<file path="config.mk">
export PLATFORM = ihp-sg13g2
export DESIGN_NAME = rv_hazard_ctrl_flat
export DESIGN_NICKNAME = d
export VERILOG_FILES = /design/src/rtl/rv_hazard_ctrl_pkg.sv /design/src/rtl/rv_hazard_ctrl_if.sv /design/src/rtl/rv_hazard_ctrl.sv /design/src/flat_wrapper.sv
export SDC_FILE = /design/constraint.sdc
export NUM_CORES = 1
export LEC_CHECK = 0
export BUFFER_PORTS_ARGS = -buffer_cell sg13g2_buf_4
export CAP_MARGIN = 20
export CORE_AREA = 22 22 85 88
export DETAILED_ROUTE_END_ITERATION = 7
export DIE_AREA = 0 0 107 110
export MAX_ROUTING_LAYER = Metal4
export PLACE_DENSITY_LB_ADDON = 0.08
export SLEW_MARGIN = 20
export SYNTH_ARGS = -nofsm -noshare
export SYNTH_HDL_FRONTEND = slang
export SYNTH_SLANG_ARGS = --single-unit
</file>
<file path="constraint.sdc">
create_clock -name clk_i -period 1 [get_ports clk_i]
set_clock_uncertainty 0.1 [all_clocks]
set_input_delay 0.1 -clock clk_i [delete_from_list [all_inputs] [get_ports clk_i]]
set_output_delay 0.1 -clock clk_i [all_outputs]
set_load 0.01 [all_outputs]
</file>
<file path="src/rtl/rv_hazard_ctrl_pkg.sv">
// -----------------------------------------------------------------------------
// rv_hazard_ctrl_pkg
// Shared definitions for the uRV pipeline sequencing controller:
//   - HZ_ST_* : state encodings, exported on state_o for debug. MC_WAIT keeps
//               its code in every build so state_o decodes identically whether
//               or not URV_HAZARD_MULDIV_EN is defined.
//   - hz_ctrl_t : the six stall/kill strobes bundled for the output logic.
// -----------------------------------------------------------------------------
package rv_hazard_ctrl_pkg;

    localparam logic [2:0] HZ_ST_RUN       = 3'd0;
    localparam logic [2:0] HZ_ST_LOAD_WAIT = 3'd1;
    localparam logic [2:0] HZ_ST_FLUSH     = 3'd2;
    localparam logic [2:0] HZ_ST_MEM_WAIT  = 3'd3;
    localparam logic [2:0] HZ_ST_MC_WAIT   = 3'd4;

    typedef struct packed {
        logic f_stall;
        logic f_kill;
        logic d_stall;
        logic d_kill;
        logic x_stall;
        logic x_kill;
    } hz_ctrl_t;

endpackage

</file>
<file path="src/rtl/rv_hazard_ctrl_if.sv">
// -----------------------------------------------------------------------------
// rv_hazard_ctrl_if
// Event/strobe bundle between the uRV pipeline stages and rv_hazard_ctrl.
//   Events (pipeline -> controller):
//     x_valid_i, x_load_hazard_i, x_branch_taken_i, dm_load_pending_i,
//     dm_ready_i, and x_mc_start_i / x_mc_done_i when URV_HAZARD_MULDIV_EN
//     is defined.
//   Strobes (controller -> pipeline):
//     f_stall_o, f_kill_o, d_stall_o, d_kill_o, x_stall_o, x_kill_o,
//     state_o[2:0] (debug).
//   Modports: master = pipeline side, slave = controller side.
// -----------------------------------------------------------------------------
interface rv_hazard_ctrl_if;

    logic       x_valid_i;
    logic       x_load_hazard_i;
    logic       x_branch_taken_i;
    logic       dm_load_pending_i;
    logic       dm_ready_i;
`ifdef URV_HAZARD_MULDIV_EN
    logic       x_mc_start_i;
    logic       x_mc_done_i;
`endif
    logic       f_stall_o;
    logic       f_kill_o;
    logic       d_stall_o;
    logic       d_kill_o;
    logic       x_stall_o;
    logic       x_kill_o;
    logic [2:0] state_o;

    modport master (
        output x_valid_i, x_load_hazard_i, x_branch_taken_i,
               dm_load_pending_i, dm_ready_i,
`ifdef URV_HAZARD_MULDIV_EN
        output x_mc_start_i, x_mc_done_i,
`endif
        input  f_stall_o, f_kill_o, d_stall_o, d_kill_o,
               x_stall_o, x_kill_o, state_o
    );

    modport slave (
        input  x_valid_i, x_load_hazard_i, x_branch_taken_i,
               dm_load_pending_i, dm_ready_i,
`ifdef URV_HAZARD_MULDIV_EN
        input  x_mc_start_i, x_mc_done_i,
`endif
        output f_stall_o, f_kill_o, d_stall_o, d_kill_o,
               x_stall_o, x_kill_o, state_o
    );

endinterface

</file>
<file path="src/rtl/rv_hazard_ctrl.sv">
// -----------------------------------------------------------------------------
// rv_hazard_ctrl
// Pipeline sequencing controller for the uRV core. Turns hazard/resolution
// events into Mealy stall and kill strobes for fetch, decode and execute.
// Handles load-use interlock, wrong-path flush after taken branches/jumps,
// data-memory wait and, with URV_HAZARD_MULDIV_EN defined, multicycle ALU ops.
//
// Parameters:
//   FLUSH_CYCLES : decode-kill cycles after a taken branch, including the
//                  resolve cycle (legal 1..7).
// Ports:
//   clk_i : core clock
//   rst_i : asynchronous, active-high reset
//   hz    : rv_hazard_ctrl_if.slave (events in, strobes and state_o out)
// Configuration macro: URV_HAZARD_MULDIV_EN (adds x_mc_start_i/x_mc_done_i
//   and makes MC_WAIT reachable).
// -----------------------------------------------------------------------------
module rv_hazard_ctrl
    import rv_hazard_ctrl_pkg::*;
#(
    parameter int unsigned FLUSH_CYCLES = 2
) (
    input  logic             clk_i,
    input  logic             rst_i,
    rv_hazard_ctrl_if.slave  hz
);

    localparam logic [2:0] L_FLUSH_INIT = 3'(FLUSH_CYCLES - 1);

    logic [2:0] r_state;
    logic [2:0] r_flush_cnt;
    logic [2:0] w_next_state;
    logic [2:0] w_next_cnt;
    hz_ctrl_t   w_ctrl;

    // NOTE: every signal written here gets a default first so no path through
    // the case/if tree leaves it unassigned (which would infer a latch).
    always_comb begin
        w_ctrl       = '0;
        w_next_state = r_state;
        w_next_cnt   = r_flush_cnt;

        case (r_state)
            HZ_ST_RUN: begin
                // Priority: branch > mem-wait > multicycle > load hazard.
                if (hz.x_branch_taken_i && hz.x_valid_i) begin
                    // Kills only: stalling a stage that is being killed would
                    // preserve a wrong-path instruction.
                    w_ctrl.f_kill = 1'b1;
                    w_ctrl.d_kill = 1'b1;
                    if (FLUSH_CYCLES > 1) begin
                        w_next_state = HZ_ST_FLUSH;
                        w_next_cnt   = L_FLUSH_INIT;
                    end
                end else if (hz.x_valid_i && !hz.dm_ready_i) begin
                    // dm_ready_i is held high by data memory when no access
                    // is outstanding, so low with a valid op means a memory op.
                    w_ctrl.f_stall = 1'b1;
                    w_ctrl.d_stall = 1'b1;
                    w_ctrl.x_stall = 1'b1;
                    w_next_state   = HZ_ST_MEM_WAIT;
`ifdef URV_HAZARD_MULDIV_EN
                end else if (hz.x_mc_start_i) begin
                    // Start and done together is a single-cycle op: no stall.
                    if (!hz.x_mc_done_i) begin
                        w_ctrl.f_stall = 1'b1;
                        w_ctrl.d_stall = 1'b1;
                        w_ctrl.x_stall = 1'b1;
                        w_next_state   = HZ_ST_MC_WAIT;
                    end
`endif
                end else if (hz.x_load_hazard_i && hz.x_valid_i) begin
                    w_ctrl.f_stall = 1'b1;
                    w_ctrl.d_stall = 1'b1;
                    w_ctrl.x_kill  = 1'b1;
                    if (hz.dm_load_pending_i) begin
                        w_next_state = HZ_ST_LOAD_WAIT;
                    end
                end
            end

            HZ_ST_LOAD_WAIT: begin
                if (hz.dm_load_pending_i) begin
                    w_ctrl.f_stall = 1'b1;
                    w_ctrl.d_stall = 1'b1;
                    w_ctrl.x_kill  = 1'b1;
                end else begin
                    w_next_state = HZ_ST_RUN;
                end
            end

            HZ_ST_FLUSH: begin
                // Hazard and branch events here come from wrong-path
                // instructions and are deliberately not looked at.
                w_ctrl.d_kill = 1'b1;
                w_next_cnt    = r_flush_cnt - 3'd1;
                if (r_flush_cnt <= 3'd1) begin
                    w_next_state = HZ_ST_RUN;
                end
            end

            HZ_ST_MEM_WAIT: begin
                if (!hz.dm_ready_i) begin
                    w_ctrl.f_stall = 1'b1;
                    w_ctrl.d_stall = 1'b1;
                    w_ctrl.x_stall = 1'b1;
                end else begin
                    w_next_state = HZ_ST_RUN;
                end
            end

`ifdef URV_HAZARD_MULDIV_EN
            HZ_ST_MC_WAIT: begin
                if (!hz.x_mc_done_i) begin
                    w_ctrl.f_stall = 1'b1;
                    w_ctrl.d_stall = 1'b1;
                    w_ctrl.x_stall = 1'b1;
                end else begin
                    w_next_state = HZ_ST_RUN;
                end
            end
`endif

            default: begin
                w_next_state = HZ_ST_RUN;
                w_next_cnt   = '0;
            end
        endcase
    end

    // NOTE: state registers use non-blocking assignments so every flop samples
    // the pre-edge values, independent of statement order.
    always_ff @(posedge clk_i or posedge rst_i) begin
        if (rst_i) begin
            r_state     <= HZ_ST_RUN;
            r_flush_cnt <= '0;
        end else begin
            r_state     <= w_next_state;
            r_flush_cnt <= w_next_cnt;
        end
    end

    // Strobes are Mealy on the inputs, so they are also forced low while reset
    // is held; otherwise a live event could leak a strobe through reset.
    assign hz.f_stall_o = w_ctrl.f_stall & ~rst_i;
    assign hz.f_kill_o  = w_ctrl.f_kill  & ~rst_i;
    assign hz.d_stall_o = w_ctrl.d_stall & ~rst_i;
    assign hz.d_kill_o  = w_ctrl.d_kill  & ~rst_i;
    assign hz.x_stall_o = w_ctrl.x_stall & ~rst_i;
    assign hz.x_kill_o  = w_ctrl.x_kill  & ~rst_i;
    assign hz.state_o   = r_state;

endmodule

</file>
<file path="src/flat_wrapper.sv">
// flat-port wrapper written by rule: the top's interface ports become plain ports
module rv_hazard_ctrl_flat import rv_hazard_ctrl_pkg::*;
#(
    parameter int unsigned FLUSH_CYCLES = 2
)
  (clk_i, rst_i, hz_x_valid_i, hz_x_load_hazard_i, hz_x_branch_taken_i, hz_dm_load_pending_i, hz_dm_ready_i, hz_f_stall_o, hz_f_kill_o, hz_d_stall_o, hz_d_kill_o, hz_x_stall_o, hz_x_kill_o, hz_state_o);
  rv_hazard_ctrl_if hz_i ();
  input  logic clk_i;
  input  logic rst_i;
  input wire logic [$bits(hz_i.x_valid_i)-1:0] hz_x_valid_i;
  input wire logic [$bits(hz_i.x_load_hazard_i)-1:0] hz_x_load_hazard_i;
  input wire logic [$bits(hz_i.x_branch_taken_i)-1:0] hz_x_branch_taken_i;
  input wire logic [$bits(hz_i.dm_load_pending_i)-1:0] hz_dm_load_pending_i;
  input wire logic [$bits(hz_i.dm_ready_i)-1:0] hz_dm_ready_i;
  output wire logic [$bits(hz_i.f_stall_o)-1:0] hz_f_stall_o;
  output wire logic [$bits(hz_i.f_kill_o)-1:0] hz_f_kill_o;
  output wire logic [$bits(hz_i.d_stall_o)-1:0] hz_d_stall_o;
  output wire logic [$bits(hz_i.d_kill_o)-1:0] hz_d_kill_o;
  output wire logic [$bits(hz_i.x_stall_o)-1:0] hz_x_stall_o;
  output wire logic [$bits(hz_i.x_kill_o)-1:0] hz_x_kill_o;
  output wire logic [$bits(hz_i.state_o)-1:0] hz_state_o;
  assign hz_i.x_valid_i = hz_x_valid_i;
  assign hz_i.x_load_hazard_i = hz_x_load_hazard_i;
  assign hz_i.x_branch_taken_i = hz_x_branch_taken_i;
  assign hz_i.dm_load_pending_i = hz_dm_load_pending_i;
  assign hz_i.dm_ready_i = hz_dm_ready_i;
  assign hz_f_stall_o = hz_i.f_stall_o;
  assign hz_f_kill_o = hz_i.f_kill_o;
  assign hz_d_stall_o = hz_i.d_stall_o;
  assign hz_d_kill_o = hz_i.d_kill_o;
  assign hz_x_stall_o = hz_i.x_stall_o;
  assign hz_x_kill_o = hz_i.x_kill_o;
  assign hz_state_o = hz_i.state_o;
  rv_hazard_ctrl #(.FLUSH_CYCLES(FLUSH_CYCLES)) u_core (.clk_i(clk_i), .rst_i(rst_i), .hz(hz_i));
endmodule
</file>
<file path="ihp-sg13g2_excerpts/config.mk">
# From ihp-sg13g2/config.mk (excerpt)
# A value set with ?= is a default, which the design's own settings replace.
export DONT_USE_CELLS += \
sg13g2_lgcp_1 \
sg13g2_sighold \
sg13g2_slgcp_1 \
sg13g2_dfrbp_2
export CORE_MARGIN ?= 17.5
export PLACE_DENSITY ?= 0.65
export MIN_ROUTING_LAYER    ?= Metal2
export MAX_ROUTING_LAYER    ?= Metal5
</file>
<file path="ihp-sg13g2_excerpts/tech.lef">
# From ihp-sg13g2/lef/sg13g2_tech.lef (excerpt)
LAYER Metal2
  TYPE ROUTING ;
  DIRECTION VERTICAL ;
  PITCH 0.48 ;
  WIDTH 0.20 ;
END Metal2
LAYER Metal3
  TYPE ROUTING ;
  DIRECTION HORIZONTAL ;
  PITCH 0.42 ;
  WIDTH 0.20 ;
END Metal3
LAYER Metal4
  TYPE ROUTING ;
  DIRECTION VERTICAL ;
  PITCH 0.48 ;
  WIDTH 0.20 ;
END Metal4
LAYER Metal5
  TYPE ROUTING ;
  DIRECTION HORIZONTAL ;
  PITCH 0.42 ;
  WIDTH 0.20 ;
END Metal5
# From ihp-sg13g2/lef/sg13g2_stdcell.lef (excerpt)
SITE CoreSite
  CLASS CORE ;
  SIZE 0.48 BY 3.78 ;
END CoreSite
</file>
<file path="ihp-sg13g2_excerpts/setRC.tcl">
# From ihp-sg13g2/setRC.tcl (excerpt)
# kohm/um and pF/um, for estimates until the routed wires are extracted.
set_layer_rc -layer Metal2 -resistance 2.53519E-03 -capacitance 1.69121E-04
set_layer_rc -layer Metal3 -resistance 1.54329E-03 -capacitance 1.82832E-04
set_layer_rc -layer Metal4 -resistance 6.31424E-04 -capacitance 1.66454E-04
set_layer_rc -layer Metal5 -resistance 6.84051E-04 -capacitance 8.57431E-05
set_wire_rc -signal -resistance 2.07259E-03 -capacitance 1.73072E-04
set_wire_rc -clock -resistance 2.48603E-03 -capacitance 1.44812E-04
</file>
<file path="ihp-sg13g2_excerpts/cells.lib">
/* An excerpt, not the whole library; the values are those that the flow read. Cells: for some kinds
   of gate, the type with the most instances after synthesis of the first run. Some cells of the
   worst setup path after synthesis of the first run are included. Some of that path's arcs have
   their delay table, in full. Where several tables fit an arc's edges, the slowest sets its delay;
   tables that set no delay on this path are left out. Further tables are examples, with their first
   few index points only. Everything else is left out. */
/* ihp-sg13g2/lib/sg13g2_stdcell_typ_1p20V_25C.lib */
library (sg13g2_stdcell_typ_1p20V_25C) {
  delay_model : table_lookup;
  capacitive_load_unit (1,pf);
  leakage_power_unit : "1pW";
  time_unit : "1ns";
  voltage_unit : "1V";
  input_threshold_pct_fall : 50;
  input_threshold_pct_rise : 50;
  nom_temperature : 25;
  nom_voltage : 1.2;
  output_threshold_pct_fall : 50;
  output_threshold_pct_rise : 50;
  slew_lower_threshold_pct_fall : 20;
  slew_lower_threshold_pct_rise : 20;
  slew_upper_threshold_pct_fall : 80;
  slew_upper_threshold_pct_rise : 80;
  operating_conditions (sg13g2_stdcell_typ_1p20V_25C) {
    process : 1;
    temperature : 25;
    voltage : 1.2;
  }
  lu_table_template (TIMING_DELAY_7x7ds1) {
    variable_1 : input_net_transition;
    variable_2 : total_output_net_capacitance;
  }
  power_lut_template (passive_POWER_7x1ds1) {
    variable_1 : input_transition_time;
  }
  cell (sg13g2_a21oi_1) {
    area : 9.072;
    cell_leakage_power : 114.477;
    pin (Y) {
      direction : "output";
      function : "!((A1*A2)+B1)";
    }
    pin (A1) {
      direction : "input";
      capacitance : 0.00301392;
    }
    pin (A2) {
      direction : "input";
      capacitance : 0.00304949;
    }
    pin (B1) {
      direction : "input";
      capacitance : 0.00287829;
    }
  }
  cell (sg13g2_a221oi_1) {
    area : 14.5152;
    pin (Y) {
      direction : "output";
      function : "!((A1*A2)+(B1*B2)+C1)";
      timing () {
        related_pin : "B2";
        timing_sense : negative_unate;
        timing_type : combinational;
        when : "(A1 * !A2 * B1 * !C1)";
        cell_rise (TIMING_DELAY_7x7ds1) {
          index_1 ("0.0186, 0.0966, 0.174, 0.3294, 0.6408, 1.263, 2.5074");
          index_2 ("0.001, 0.0234, 0.039, 0.0648, 0.108, 0.18, 0.3");
          values ( \
            "0.107336, 0.3069, 0.444153, 0.670791, 1.05023, 1.68157, 2.73412", \
            "0.136267, 0.33759, 0.475176, 0.70241, 1.08132, 1.71433, 2.76564", \
            "0.157489, 0.364341, 0.502094, 0.729024, 1.10886, 1.74051, 2.79396", \
            "0.190059, 0.415989, 0.55627, 0.784059, 1.16386, 1.79589, 2.8489", \
            "0.23475, 0.5061, 0.657984, 0.894278, 1.27707, 1.90975, 2.9628", \
            "0.292029, 0.639331, 0.81966, 1.08393, 1.48967, 2.13348, 3.18669", \
            "0.375875, 0.83052, 1.06028, 1.38107, 1.84952, 2.54799, 3.6347" \
          );
        }
      }
    }
    pin (A1) {
      direction : "input";
      capacitance : 0.00296655;
    }
    pin (A2) {
      direction : "input";
      capacitance : 0.00300247;
    }
    pin (B1) {
      direction : "input";
      capacitance : 0.00292453;
    }
    pin (B2) {
      direction : "input";
      capacitance : 0.00302059;
    }
    pin (C1) {
      direction : "input";
      capacitance : 0.0028559;
    }
  }
  cell (sg13g2_buf_1) {
    area : 7.2576;
    pin (X) {
      direction : "output";
      function : "A";
      timing () {
        related_pin : "A";
        timing_sense : positive_unate;
        timing_type : combinational;
        cell_rise (TIMING_DELAY_7x7ds1) {
          index_1 ("0.0186, 0.0966, 0.174, 0.3294, 0.6408, 1.263, 2.5074");
          index_2 ("0.001, 0.0234, 0.039, 0.0648, 0.108, 0.18, 0.3");
          values ( \
            "0.0497009, 0.115315, 0.158891, 0.230819, 0.350969, 0.551218, 0.884669", \
            "0.0829743, 0.149228, 0.192875, 0.26469, 0.385024, 0.585176, 0.91895", \
            "0.103788, 0.170779, 0.214343, 0.286279, 0.406452, 0.606907, 0.940268", \
            "0.132908, 0.202704, 0.246186, 0.317797, 0.437829, 0.63809, 0.971759", \
            "0.172056, 0.249008, 0.292117, 0.363637, 0.483223, 0.683356, 1.01661", \
            "0.224761, 0.315172, 0.358203, 0.429152, 0.5489, 0.747993, 1.08054", \
            "0.295565, 0.406667, 0.45348, 0.525325, 0.64542, 0.845755, 1.1786" \
          );
        }
      }
    }
    pin (A) {
      direction : "input";
      capacitance : 0.00226339;
    }
  }
  cell (sg13g2_dfrbpq_1) {
    area : 48.9888;
    cell_leakage_power : 510.516;
    pin (Q) {
      direction : "output";
      function : "IQ";
      timing () {
        related_pin : "CLK";
        timing_sense : non_unate;
        timing_type : rising_edge;
        cell_rise (TIMING_DELAY_7x7ds1) {
          index_1 ("0.0186, 0.0966, 0.174, 0.3294, 0.6408, 1.263, 2.5074");
          index_2 ("0.001, 0.0234, 0.039, 0.0648, 0.108, 0.18, 0.3");
          values ( \
            "0.156312, 0.221556, 0.264872, 0.336742, 0.456284, 0.655461, 0.98727", \
            "0.193883, 0.259702, 0.303134, 0.374646, 0.494267, 0.693571, 1.02603", \
            "0.219552, 0.28525, 0.328671, 0.400172, 0.519756, 0.718981, 1.05283", \
            "0.258003, 0.323679, 0.367198, 0.438686, 0.558207, 0.75734, 1.0894", \
            "0.313349, 0.378983, 0.422406, 0.494019, 0.613563, 0.812697, 1.14462", \
            "0.389671, 0.455303, 0.498808, 0.570266, 0.689911, 0.889149, 1.22102", \
            "0.492522, 0.55849, 0.601935, 0.673454, 0.793027, 0.992345, 1.32417" \
          );
        }
      }
    }
    pin (CLK) {
      direction : "input";
      capacitance : 0.00276968;
      internal_power () {
        rise_power (passive_POWER_7x1ds1) {
          index_1 ("0.0186, 0.0966, 0.174");
          values ( \
            "0.0110468, 0.0106605, 0.0106869" \
          );
        }
      }
    }
    pin (D) {
      direction : "input";
      capacitance : 0.00141962;
    }
    pin (RESET_B) {
      direction : "input";
      capacitance : 0.00508666;
    }
    ff (IQ,IQN) {
      clear : "RESET_B'";
      clocked_on : "CLK";
      next_state : "D";
    }
  }
  cell (sg13g2_o21ai_1) {
    area : 9.072;
    cell_leakage_power : 126.64;
    pin (Y) {
      direction : "output";
      function : "!((A1+A2)*B1)";
    }
    pin (A1) {
      direction : "input";
      capacitance : 0.00337155;
    }
    pin (A2) {
      direction : "input";
      capacitance : 0.0033406;
    }
    pin (B1) {
      direction : "input";
      capacitance : 0.00320963;
    }
  }
}
</file>
; ---- Word-level counts from Yosys, hierarchy flattened
; Cells that the tools add are included.
[word_totals]
ff_bits = 6
out_inout_bits = 9
[op_classes]
add_sub_neg = 1
order_cmp = 1
eq_ne = 9
mux = 24
bitwise_logic = 7
n_reduce_logical = 8
[ops]
columns = operator, n
row1 = 3-bit two-way mux, 8
row2 = 3-bit one-hot mux with 4 select lines, 1
row3 = 1-bit two-way mux, 9
row4 = 3-bit one-hot mux with 3 select lines, 1
row5 = 3-bit by 2-bit equality test with 1-bit output (second input constant), 2
row6 = 1-bit one-hot mux with 2 select lines, 3
row7 = 1-bit bitwise AND, 5
row8 = 5-bit AND reduction, 1
row9 = 2-bit by 1-bit != test with 1-bit output (second input constant), 2
row10 = 2-bit != test (second input constant), 2
row11 = 4-bit by 1-bit != test with 1-bit output (second input constant), 1
row12 = 4-bit by 2-bit != test with 1-bit output (second input constant), 1
row13 = 3-bit by 1-bit equality test with 1-bit output (second input constant), 1
row14 = 3-bit by 1-bit <= comparator with 1-bit output (second input constant), 1
row15 = 1-bit logical AND, 3
row16 = 3-bit logical NOT, 1
row17 = 1-bit one-hot mux with 3 select lines, 1
row18 = 3-bit by 1-bit subtractor with 3-bit output (second input constant), 1
row19 = 2-bit two-way mux, 1
row20 = 1-bit NOT, 2
row21 = 2-bit AND reduction, 1
row22 = 2-bit OR reduction, 1
row23 = 1-bit logical NOT, 1

; ---- Longest topological paths before layout
; Gate-level depths: netlist of the first run.
[depth]
word_depth = 6
mapped_depth = 4
mapped_depth_nobuf = 3

; ---- Least setup slack after synthesis of the first run
; Ideal clock, no wire load.
[synth_timing]
path_kind = reg-to-output
start = register u_core.r_state[0], in the netlist u_core.hz.state_o[0]
end = output hz_f_stall_o
t_arrival_ns = 0.799
t_required_ns = 0.800
setup_slack_ns = 0.001
stages_incl_launch_ff = 5
n_path_buf = 2
cell_sequence = dfrbpq_1 > buf_2 > a21oi_1 > a221oi_1 > buf_1
[synth_via]
elab_chain_len = 3
[synth_lines]
columns = element, line
row1 = from (decl), rv_hazard_ctrl.sv:30  ; logic [2:0] r_state;
row2 = from (signal assigned), rv_hazard_ctrl.sv:138  ; r_state <= w_next_state;
row3 = 3-bit by 2-bit equality test with 1-bit output (tied with other cells), n/a
row4 = 1-bit one-hot mux with 3 select lines (*), n/a
row5 = 1-bit bitwise AND (*), n/a
row6 = to (decl), flat_wrapper.sv:15  ; output wire logic [$bits(hz_i.f_stall_o)-1:0] hz_f_stall_o;
; Every way passes the cells marked *; elsewhere a longest branch is shown, timed or not.

; ---- Worst setup path after layout of the first run
[layout_timing]
start = register u_core.r_state[0], in the netlist u_core.hz.state_o[0]
end = output hz_f_stall_o
[layout_via]
elab_chain_len = 3
[layout_lines]
columns = element, line
row1 = 3-bit by 2-bit equality test with 1-bit output (tied with other cells), rv_hazard_ctrl.sv:43  ; case (r_state)
row2 = 1-bit one-hot mux with 3 select lines (*), rv_hazard_ctrl.sv:43
row3 = 1-bit bitwise AND (*), rv_hazard_ctrl.sv:145  ; assign hz.f_stall_o = w_ctrl.f_stall & ~rst_i;
; Marks and branches as above.

; ---- The excerpt's cells in the synthesized netlist of the first run
[synth_cell_usage]
columns = cell, n, total_area_um2
row1 = o21ai_1, 10, 90.7
row2 = a21oi_1, 7, 63.5
row3 = dfrbpq_1, 5, 244.9
row4 = buf_1, 2, 14.5
row5 = a221oi_1, 1, 14.5
row6 = other types (13), 26, 239.5
row7 = all cells, 51, 667.7

; ---- Worst setup path after synthesis of the first run, arc by arc
; Ideal clock, no wire load.
[synth_path_start]
path_kind = reg-to-output
launch_clock_arrival_ns = 0.0000
[synth_path_arcs]
columns = cell, pins, edges, input_slew_ns, load_pF, arc_delay_ns
row1 = dfrbpq_1, CLK -> Q, rise -> rise, 0.0000, 0.0268, 0.2218
row2 = buf_2, A -> X, rise -> rise, 0.1166, 0.0317, 0.1477
row3 = a21oi_1, A1 -> Y, rise -> fall, 0.0767, 0.0030, 0.0703
row4 = a221oi_1, B2 -> Y, fall -> rise, 0.0493, 0.0123, 0.2197
row5 = buf_1, A -> X, rise -> rise, 0.2212, 0.0100, 0.1399
[synth_capture]
t_arrival_ns = 0.7994
t_required_ns = 0.8000
setup_slack_ns = 0.0006

==> results of run 1 <==
[cells in the mapped netlist (all sizes together) (2+ instances only)]
| master | number |
|---|---|
| dfrbpq | 5 |
| a21oi | 7 |
| nand2 | 2 |
| inv | 4 |
| nor4 | 2 |
| nor3 | 4 |
| nor2b | 4 |
| o21ai | 10 |
| nand2b | 4 |
| buf | 3 |
[layer usage]
layer   vias up  share of wire [%]  GRT usage (%)  wire length (um)
Metal1      237                  -              -                 -
Metal2      196                 54           5.64              1010
Metal3        2                 45           4.04               843
Metal4        0               0.32              0                 6
Metal5        -                  0              -                 0
[final cells by class]
type | count | share of cell area [%]
clock buffers | 3 | 2.66
clock inverters | 1 | 0.532
tie cells | 1 | 0.709
inverters | 4 | 2.30
flip-flops and latches | 5 | 24.1
multi-input cells | 38 | 37.8
repair buffers | 26 | 31.9
[power by group through the flow]
stage / Clock [mW] / Sequential [mW] / Combinational, mW
floorplan: 0 / 0.458 / 0.241
global placement: 0 / 0.461 / 0.458
detailed placement: 0 / 0.458 / 0.452
CTS: 0.117 / 0.459 / 0.479
global route: 0.126 / 0.473 / 0.578
finish: 0.112 / 0.464 / 0.523
[critical path, cell delays in order, from the launching register on]
cell and delay [ps]:
dfrbpq_1 180, nand2b_2 120, nand2b_1 90, a221oi_1 180, buf_4 150
[cells by family after synthesis]
logic type | after synthesis
buffers and inverters | 7
other | 1
multiplexers | 1
flip-flops | 5
AO/OA/AOI/OAI | 18
AND/OR/NAND/NOR | 19
[worst paths after layout]
check,cells past startpoint,slack [ps],to,from
setup / recovery,4,-60,hz_f_stall_o,u_core.hz.state_o[0]
hold / removal,3,70,u_core.hz.state_o[0],hz_x_load_hazard_i
setup reg to reg,5,90,u_core.hz.state_o[0],u_core.hz.state_o[0]
hold reg to reg,2,250,u_core.r_flush_cnt[2],u_core.r_flush_cnt[2]
max in group asynchronous,3,460,u_core.r_flush_cnt[2],rst_i
min in group asynchronous,2,180,u_core.r_flush_cnt[0],rst_i
[state kept, by name, indices dropped and copies added (netlist names)]
name / count
u_core.r_flush_cnt: 3
u_core.hz.state_o: 2
[repair_timing]
item | CTS | global route
hold endpoints to repair | 0 | 0
hold buffers | 0 | 0
pin swaps | 2 | 1
gates cloned | 0 | 0
setup endpoints to repair | 5 | 8
resized for setup | 4 | 8
setup buffers | 4 | 1
[through the flow]
step	util, %	cells
2_1_floorplan	-	51
3_3_place_gp	22.3	69
3_5_place_dp	22.3	69
4_1_cts	24.2	77
5_1_grt	25.3	78
6_report	25.3	78
==> impl_results.md, run 1 <==
- CTS tree: built
- Largest net degree at the start of global routing: 8
- Mux contribution to synthesized area: between 2 and 3%
- PwrDens: 1070 nW/um2
- Seq pwr share: 42.2%
- Nets@finish: between 80 and 90
- Comb pwr share: between 40% and 50%
- Overall power: around 1.1 mW
- Bufs on Longest Clock Path: 2
- Status: finished with violations
- Largest family of logic cells by synthesized area: simple AND/OR/NAND/NOR gates
- Compound-Gate Fraction of Synth Area: 25.3%
- Finish-stage setup viols: 6
- Multi-input logic area: 386 um2
- Top cells by area, synth: dfrbpq_1 37%, o21ai_1 14%, a21oi_1 9.5%
- Clock Root Buffer: buf_2
- Clock group share of total power: 10.2%
- Pre-CTS setup slack: 42.5 ps
- Pins over their fanout limit: 0
- First-pass GRT wire length: 2920 um
- Worst EP arrival: 860 ps
- XOR/XNOR share of the synthesized area: 0%
- Core area: 4040 um2
- Synth area leader: dfrbpq_1
- Area growth, synth to finish: 53.3%
- Initial antenna violation count: 0
- Routed WL per cell: around 24 um
- Crit-path max FO: 3
- Remaining Overflow, GRT: 0
- Worst skew pair latency: 140 ps
- F_max: 944 MHz
- Switching power: around 350 uW
- Reg clk slew, reported paths: 40 ps
- Mapped Area: 668 um2
- Data required time of the worst path: around 800 ps
- Minimum hold slack: 71.7 ps
- Vias per inst: 5.58
- FF+latch area: 247 um2
- Main flop type after synthesis: dfrbpq_1
- Critical path startpoint category: register
- Commonest cells after routing, fill and taps aside: 16 x buf_4, 10 x o21ai_1, 6 x a21oi_1, 6 x buf_2, 6 x buf_1
- Internal power consumption: 749 uW
- Antenna diodes: 0
- Setup slack after layout: -58.9 ps
- N_taps: 0
- Chip width: 107 um
- Initial Utilization: roughly 17%
- CTS Buf Count: 3
- Row count: 17
- Wirelength, routed: 1860 um
- Final Critical Period: between 1000 and 1500 ps
- Share of the synthesized area in the top cell type: a little under two fifths
- Critical path class: register to output pin
- Fillers: 302
- Yosys warnings: 1
- TNS Setup: -199 ps
- CP Capture Type: output pin
- Max-capacitance violation count: 0
- Cell leakage power: a little under 200 nW
- HP Class: input pin to register
- Final period util: 106%
- CTS Sinks: 5
- Slew headroom: 91.4%
- DIE AREA: 11800 um2
- Hpwl dp: 1460 um
- Register area share after synthesis: 36.7%
- IO Count: 16
- Final Cell Area: 1020 um2
- Total GRT Usage: 3.30%
- #FFs+latches synth: 5
- Placed Area: 902 um2
- DR pass1 iterations: 4
- Slew Viols, Final: 0
- Initial DRC count: 30
- Setup repair after global routing missed its margin: yes
- Switching Share: 31.8%
- Final Hold Vio Count: 0
- Worst-Margin Slew: 216 ps
- Number of I/O port buffers: 14
- Failing checks: negative setup slack
- Placer Congestion: 0.610
- Synth Instances: 51
- Simple-gate portion of the synthesized area: 27.4%
- Die Y: 110 um
- Final antenna-violating net count: 0
- Syn Nets: just under 60
- Share of post-route cells with drive strength above 1: 37.2%
- Most common cell after layout, fill and taps aside: buf_4
- Syn_area_per_cell: 13.1 um2
- Number of global-route vias before repair: 475
- Vias after detailed routing: ~440
- # H-tree levels: 1
- Distinct cell type count after synthesis: 18
- DRC viols: 0
- Max VDD drop: 5770 uV
Power figures use the tool's default switching activity.
==> run 2, diff against run 1 <==
--- a/config.mk
+++ b/config.mk
@@ -10,6 +10,7 @@
 export CORE_AREA = 22 22 85 88
 export DETAILED_ROUTE_END_ITERATION = 7
 export DIE_AREA = 0 0 107 110
+export GPL_TIMING_DRIVEN = 0
 export MAX_ROUTING_LAYER = Metal4
 export PLACE_DENSITY_LB_ADDON = 0.08
 export SLEW_MARGIN = 20
==> impl_results.md, run 2 (synthesis results as in run 1) <==
- PwrDens: 1050 nW/um2 (was 1070 nW/um2)
- Crit-path max FO: 4 (was 3)
- Setup slack after layout: -180 ps (was -58.9 ps)
- IO Count: 16 (unchanged)
- Worst skew pair latency: 140 ps (about the same)
- Core area: 4040 um2 (unchanged)
- Number of global-route vias before repair: 470 (was 475)
- Largest Register: u_core.r_flush_cnt (unchanged)
- Vias per inst: 5.63 (was 5.58)
- TNS Setup: -657 ps (was -199 ps)
- Pre-CTS setup slack: -250 ps (was 42.5 ps)
- Pins over their fanout limit: 0 (unchanged)
- Status: finished with violations (unchanged)
- Critical path startpoint category: register (unchanged)
- Hold Path End: u_core.hz.state_o[0] (unchanged)
- Placer Congestion: 0.613 (was 0.610)
- Most common cell after layout, fill and taps aside: buf_4 (unchanged)
- Remaining Overflow, GRT: 0 (unchanged)
- Most common cell on crit path: buf_1
- Wirelength, routed: 1810 um (was 1860 um)
- DIE AREA: 11800 um2 (unchanged)
- Clock Root Buffer: buf_2 (unchanged)
- Routed WL per cell: 23.3 um (was 23.9 um)
- CTS Buf Count: 3 (unchanged)
- Final period util: 118% (was 106%)
- Fillers: 300 (was 302)
- Worst path max stage delay: 190 ps (was 180 ps)
- Final antenna-violating net count: 0 (unchanged)
- Switching power: 331 uW (was 349 uW)
- Nets@finish: 86 (unchanged)
- Largest net degree at the start of global routing: 9 (was 8)
- Max FFs per register: 3 (unchanged)
- HP Class: input pin to register (unchanged)
- Failing checks: negative setup slack (unchanged)
- Share of post-route cells with drive strength above 1: 33.3% (was 37.2%)
- Initial Utilization: 16.5% (unchanged)
- DRC viols: 0 (unchanged)
- Hold_sp: hz_x_load_hazard_i (unchanged)
- Worst-Margin Slew: 215 ps (was 216 ps)
- Chip width: 107 um (unchanged)
- First-pass GRT wire length: 2890 um (was 2920 um)
- Vias after detailed routing: 439 (was 435)
- F_max: 848 MHz (was 944 MHz)
- Reg clk slew, reported paths: 30 ps (was 40 ps)
- DR pass1 iterations: 4 (unchanged)
- Reg2Reg Setup Slack: 40 ps (was 90 ps)
- R2R cell count: 5 (unchanged)
- Hold_buf cts: 0 (unchanged)
- Area growth, synth to finish: 52.4% (was 53.3%)
- Slowest CP cell: dfrbpq_2 (was dfrbpq_1)
- Seq pwr share: 42.3% (was 42.2%)
- FF-to-FF Start: u_core.hz.state_o[0] (unchanged)
- Setup repair after global routing missed its margin: yes (unchanged)
- Die Y: 110 um (unchanged)
- CP Capture Type: output pin (unchanged)
- Number of I/O port buffers: 14 (unchanged)
- CP cell instances: buf_1 > nand2b_2 > nand2b_1 > a221oi_1 > buf_1 > buf_4 (was nand2b_2 > nand2b_1 > a221oi_1 > buf_4)
- Max-capacitance violation count: 0 (unchanged)
- Commonest cells after routing, fill and taps aside: 14 x buf_4, 10 x o21ai_1, 8 x buf_1, 7 x a21oi_1, 5 x buf_2 (was 16 x buf_4, 10 x o21ai_1, 6 x a21oi_1, 6 x buf_2, 6 x buf_1)
- Slew headroom: 91.4% (about the same)
- Final Hold Vio Count: 0 (unchanged)
- Worst EP arrival: 980 ps (was 860 ps)
- Initial DRC count: 32 (was 30)
- # H-tree levels: 1 (unchanged)
- Data required time of the worst path: 800 ps (about the same)
- Comb pwr share: 47.4% (was 47.6%)
- Cell leakage power: 193 nW (was 192 nW)
- Worst r2r dst: u_core.hz.state_o[0] (unchanged)
- Hpwl dp: 1430 um (was 1460 um)
- CTS tree: built (unchanged)
- Slew Viols, Final: 0 (unchanged)
- Switching Share: 31.0% (was 31.8%)
- Finish-stage setup viols: 5 (was 6)
- Final Util: 25.2% (was 25.3%)
- Max VDD drop: 2750 uV (was 5770 uV)
- Row count: 17 (unchanged)
- Clock group share of total power: 10.3% (was 10.2%)
- Internal power consumption: 735 uW (was 749 uW)
- Antenna diodes: 0 (unchanged)
- Final Critical Period: 1180 ps (was 1060 ps)
- Bufs on Longest Clock Path: 2 (unchanged)
- N_taps: 0 (unchanged)
- Hold Path Stages: 3 (unchanged)
- Total GRT Usage: 3.25% (was 3.30%)
- Critical path class: register to output pin (unchanged)
- Initial antenna violation count: 0 (unchanged)
- Overall power: 1.07 mW (was 1.10 mW)
- CTS Sinks: 5 (unchanged)
-- run 2: cell types whose count changed in the layout (fill, tap and decap cells not counted) --
cell	change
buf_1	+2
buf_4	-2
a21oi_1	+1
a21oi_2	-1
buf_2	-1
buf_8	+1
-- run 2: through the flow --
stage,hold slack [ps],cell area [um2],std cells
final,99.6,1020,78
after global routing,116,1020,78
after CTS,89.0,985,76
after detailed placement,217,885,67
after global placement,224,871,65
after floorplan,139,668,51
-- run 2: worst max path at each step --
stage / slack, ps / endpoint / depth (start not counted) / from
6_report: -180 / hz_f_stall_o / 6 / u_core.hz.state_o[0]
5_1_grt: -280 / hz_f_stall_o / 6 / u_core.hz.state_o[0]
4_1_cts: -180 / hz_f_stall_o / 6 / u_core.hz.state_o[0]
3_5_place_dp: -250 / hz_f_stall_o / 6 / u_core.hz.state_o[0]
3_3_place_gp: -100 / hz_f_stall_o / 5 / u_core.hz.state_o[0]
2_1_floorplan: 0.6 / hz_f_stall_o / 4 / u_core.hz.state_o[0]
-- run 2: repair_timing --
action	in CTS	in global routing
cloned	0	0
gates resized for setup	8	3
pin swaps	2	2
setup buffers	5	2
endpoints found under the setup margin	8	7
-- run 2: power by group through the flow --
stage | clock, mW | combinational (mW) | sequential [mW]
floorplan | 0 | 0.241 | 0.458
global placement | 0 | 0.392 | 0.486
detailed placement | 0 | 0.426 | 0.461
CTS | 0.115 | 0.492 | 0.453
global route | 0.125 | 0.560 | 0.462
finish | 0.110 | 0.505 | 0.451
-- run 2: critical path: cells and delay by family (launching register included) --
family,cells,cell delay (ps)
and+or+nand+nor,2,220
DFF,1,190
buffers and inverters,3,270
AOI/OAI and AO/OA,1,170
-- run 2: per-layer routing --
layer	vias up	wire length, um	GRT usage (%)
Metal2	193	936	5.27
Metal5	-	0	-
Metal4	0	18	0
Metal3	6	859	4.20
Metal1	240	-	-
-- run 2: cell type report --
cell class | count | area (um2) | area share [%]
multi-input cells | 38 | 381 | 37.4
repair buffers | 23 | 303 | 29.8
flip-flops and latches | 5 | 247 | 24.2
clock buffers | 3 | 27.2 | 2.67
plain buffers | 3 | 23.6 | 2.32
inverters | 4 | 23.6 | 2.32
tie cells | 1 | 7.26 | 0.713
clock inverters | 1 | 5.44 | 0.535
==> run 3, diff against run 2 <==
--- a/config.mk
+++ b/config.mk
@@ -17,3 +17,4 @@
 export SYNTH_ARGS = -nofsm -noshare
 export SYNTH_HDL_FRONTEND = slang
 export SYNTH_SLANG_ARGS = --single-unit
+export TNS_END_PERCENT = 50
==> impl_results.md, run 3 (synthesis results as in run 1) <==
- Reg clk slew, reported paths: 30 ps (about the same)
- Final period util: 118% (about the same)
- Die Y: 110 um (unchanged)
- Chip width: 107 um (unchanged)
- Setup repair after global routing missed its margin: yes (unchanged)
- Slew headroom: 91.4% (about the same)
- Crit-path max FO: 4 (unchanged)
- Wirelength, routed: 1840 um (was 1810 um)
- CP Capture Type: output pin (unchanged)
- Most common cell after layout, fill and taps aside: buf_4 (unchanged)
- Placed Area: 885 um2 (unchanged)
- Row count: 17 (unchanged)
- Final Hold Vio Count: 0 (unchanged)
- Failing checks: negative setup slack (unchanged)
- Metal4 wire len: 19 um (was 18 um)
- Finish-stage setup viols: 5 (unchanged)
- Slew Viols, Final: 0 (unchanged)
- Area growth, synth to finish: 52.4% (unchanged)
- Final Cell Area: 1020 um2 (unchanged)
- Hpwl dp: 1430 um (unchanged)
- N_taps: 0 (unchanged)
- Vias per inst: 5.63 (unchanged)
- F_max: 847 MHz (was 848 MHz)
- FF+latch area: 247 um2 (unchanged)
- Setup slack after layout: -181 ps (was -180 ps)
- Data required time of the worst path: 800 ps (about the same)
- Wl on Metal2: 959 um (was 936 um)
- Commonest cells after routing, fill and taps aside: 14 x buf_4, 10 x o21ai_1, 8 x buf_1, 7 x a21oi_1, 5 x buf_2 (unchanged)
- DIE AREA: 11800 um2 (unchanged)
- Multi-input logic area: 381 um2 (unchanged)
- HP Class: input pin to register (unchanged)
- Clock Root Buffer: buf_2 (unchanged)
- Nets@finish: 86 (unchanged)
- First-pass GRT wire length: 2890 um (unchanged)
- # H-tree levels: 1 (unchanged)
- DRC viols: 0 (unchanged)
- Cell leakage power: 193 nW (unchanged)
- CTS Buf Count: 3 (unchanged)
- Max VDD drop: 2750 uV (about the same)
- Worst-Margin Slew: 216 ps (was 215 ps)
- Final antenna-violating net count: 0 (unchanged)
- R2R cell count: 5 (unchanged)
- Routed wl Metal3: 865 um (was 859 um)
- Minimum hold slack: 99.8 ps (was 99.6 ps)
- TNS Setup: -665 ps (was -657 ps)
- Critical path startpoint category: register (unchanged)
- Antenna diodes: 0 (unchanged)
- PwrDens: 1050 nW/um2 (about the same)
- IO Count: 16 (unchanged)
- Largest net degree at the start of global routing: 9 (unchanged)
- Hold_buf cts: 0 (unchanged)
- Hold Path Stages: 3 (unchanged)
- Max-capacitance violation count: 0 (unchanged)
- Bufs on Longest Clock Path: 2 (unchanged)
- Total GRT Usage: 3.25% (unchanged)
- Max FFs per register: 3 (unchanged)
- Status: finished with violations (unchanged)
- Largest Register: u_core.r_flush_cnt (unchanged)
- Vias after detailed routing: 439 (unchanged)
- Placer Congestion: 0.613 (unchanged)
- Initial DRC count: 30 (was 32)
- Critical path class: register to output pin (unchanged)
- Overall power: 1.07 mW (about the same)
- Initial antenna violation count: 0 (unchanged)
- Worst skew pair latency: 140 ps (about the same)
- CTS tree: built (unchanged)
- Number of global-route vias before repair: 472 (was 470)
- Core area: 4040 um2 (unchanged)
- Share of post-route cells with drive strength above 1: 33.3% (unchanged)
- Remaining Overflow, GRT: 0 (unchanged)
- Final Critical Period: 1180 ps (about the same)
- Pins over their fanout limit: 0 (unchanged)
- Worst EP arrival: 980 ps (about the same)
- DR pass1 iterations: 6 (was 4)
- Number of I/O port buffers: 14 (unchanged)
- Initial Utilization: 16.5% (unchanged)
- CTS Sinks: 5 (unchanged)
- Routed WL per cell: 23.6 um (was 23.3 um)
- Fillers: 300 (unchanged)
==> run 3: cell counts in the layout (fill, tap and decap cells not counted) <==
No cell type changed its count.
==> run 3: final cells by class <==
| cell class | count | area share, % |
|---|---|---|
| multi-input combinational | 38 | 37.4 |
| timing repair buffer | 23 | 29.8 |
| sequential | 5 | 24.2 |
| clock buffer | 3 | 2.67 |
| buffer | 3 | 2.32 |
| inverter | 4 | 2.32 |
| tie | 1 | 0.713 |
| clock inverter | 1 | 0.535 |
==> run 3: critical path, cell delays in order, from the launching register on <==
cell	delay, ps
dfrbpq_2	190
buf_1	70
nand2b_2	120
nand2b_1	100
a221oi_1	170
buf_1	110
buf_4	90
==> run 3: per-layer routing <==
metal	part of all wire (%)	vias up	track usage, %
Metal2	52	196	5.27
Metal1	-	239	-
Metal5	0	-	-
Metal3	47	4	4.20
Metal4	1.0	0	0
==> run 3: per-stage QoR <==
step                      setup slack (ps)  utilization, %  cells
after CTS                             -183            24.4     76
final                                 -181            25.2     78
after global routing                  -281            25.2     78
after global placement                -104            21.6     65
after floorplan                      0.571               -     51
after detailed placement              -250            21.9     67
==> run 3: final timing paths <==
check                                       from                    end  slack (ps)
setup / recovery            u_core.hz.state_o[0]           hz_f_stall_o        -180
hold / removal                hz_x_load_hazard_i   u_core.hz.state_o[0]         100
setup reg to reg            u_core.hz.state_o[0]   u_core.hz.state_o[0]          30
hold reg to reg            u_core.r_flush_cnt[2]  u_core.r_flush_cnt[2]         230
max in group asynchronous                  rst_i   u_core.hz.state_o[1]         520
min in group asynchronous                  rst_i  u_core.r_flush_cnt[0]         250
==> run 3: power breakdown <==
group	switching, mW	internal, mW
combinational	0.228	0.280
clock	0.0481	0.0617
sequential	0.0576	0.393
==> run 3: repair_timing <==
item	in CTS	in global routing
setup endpoints to repair	8	7
gates resized for setup	8	3
setup buffers	5	2
gates cloned	0	0
pin swaps	2	2
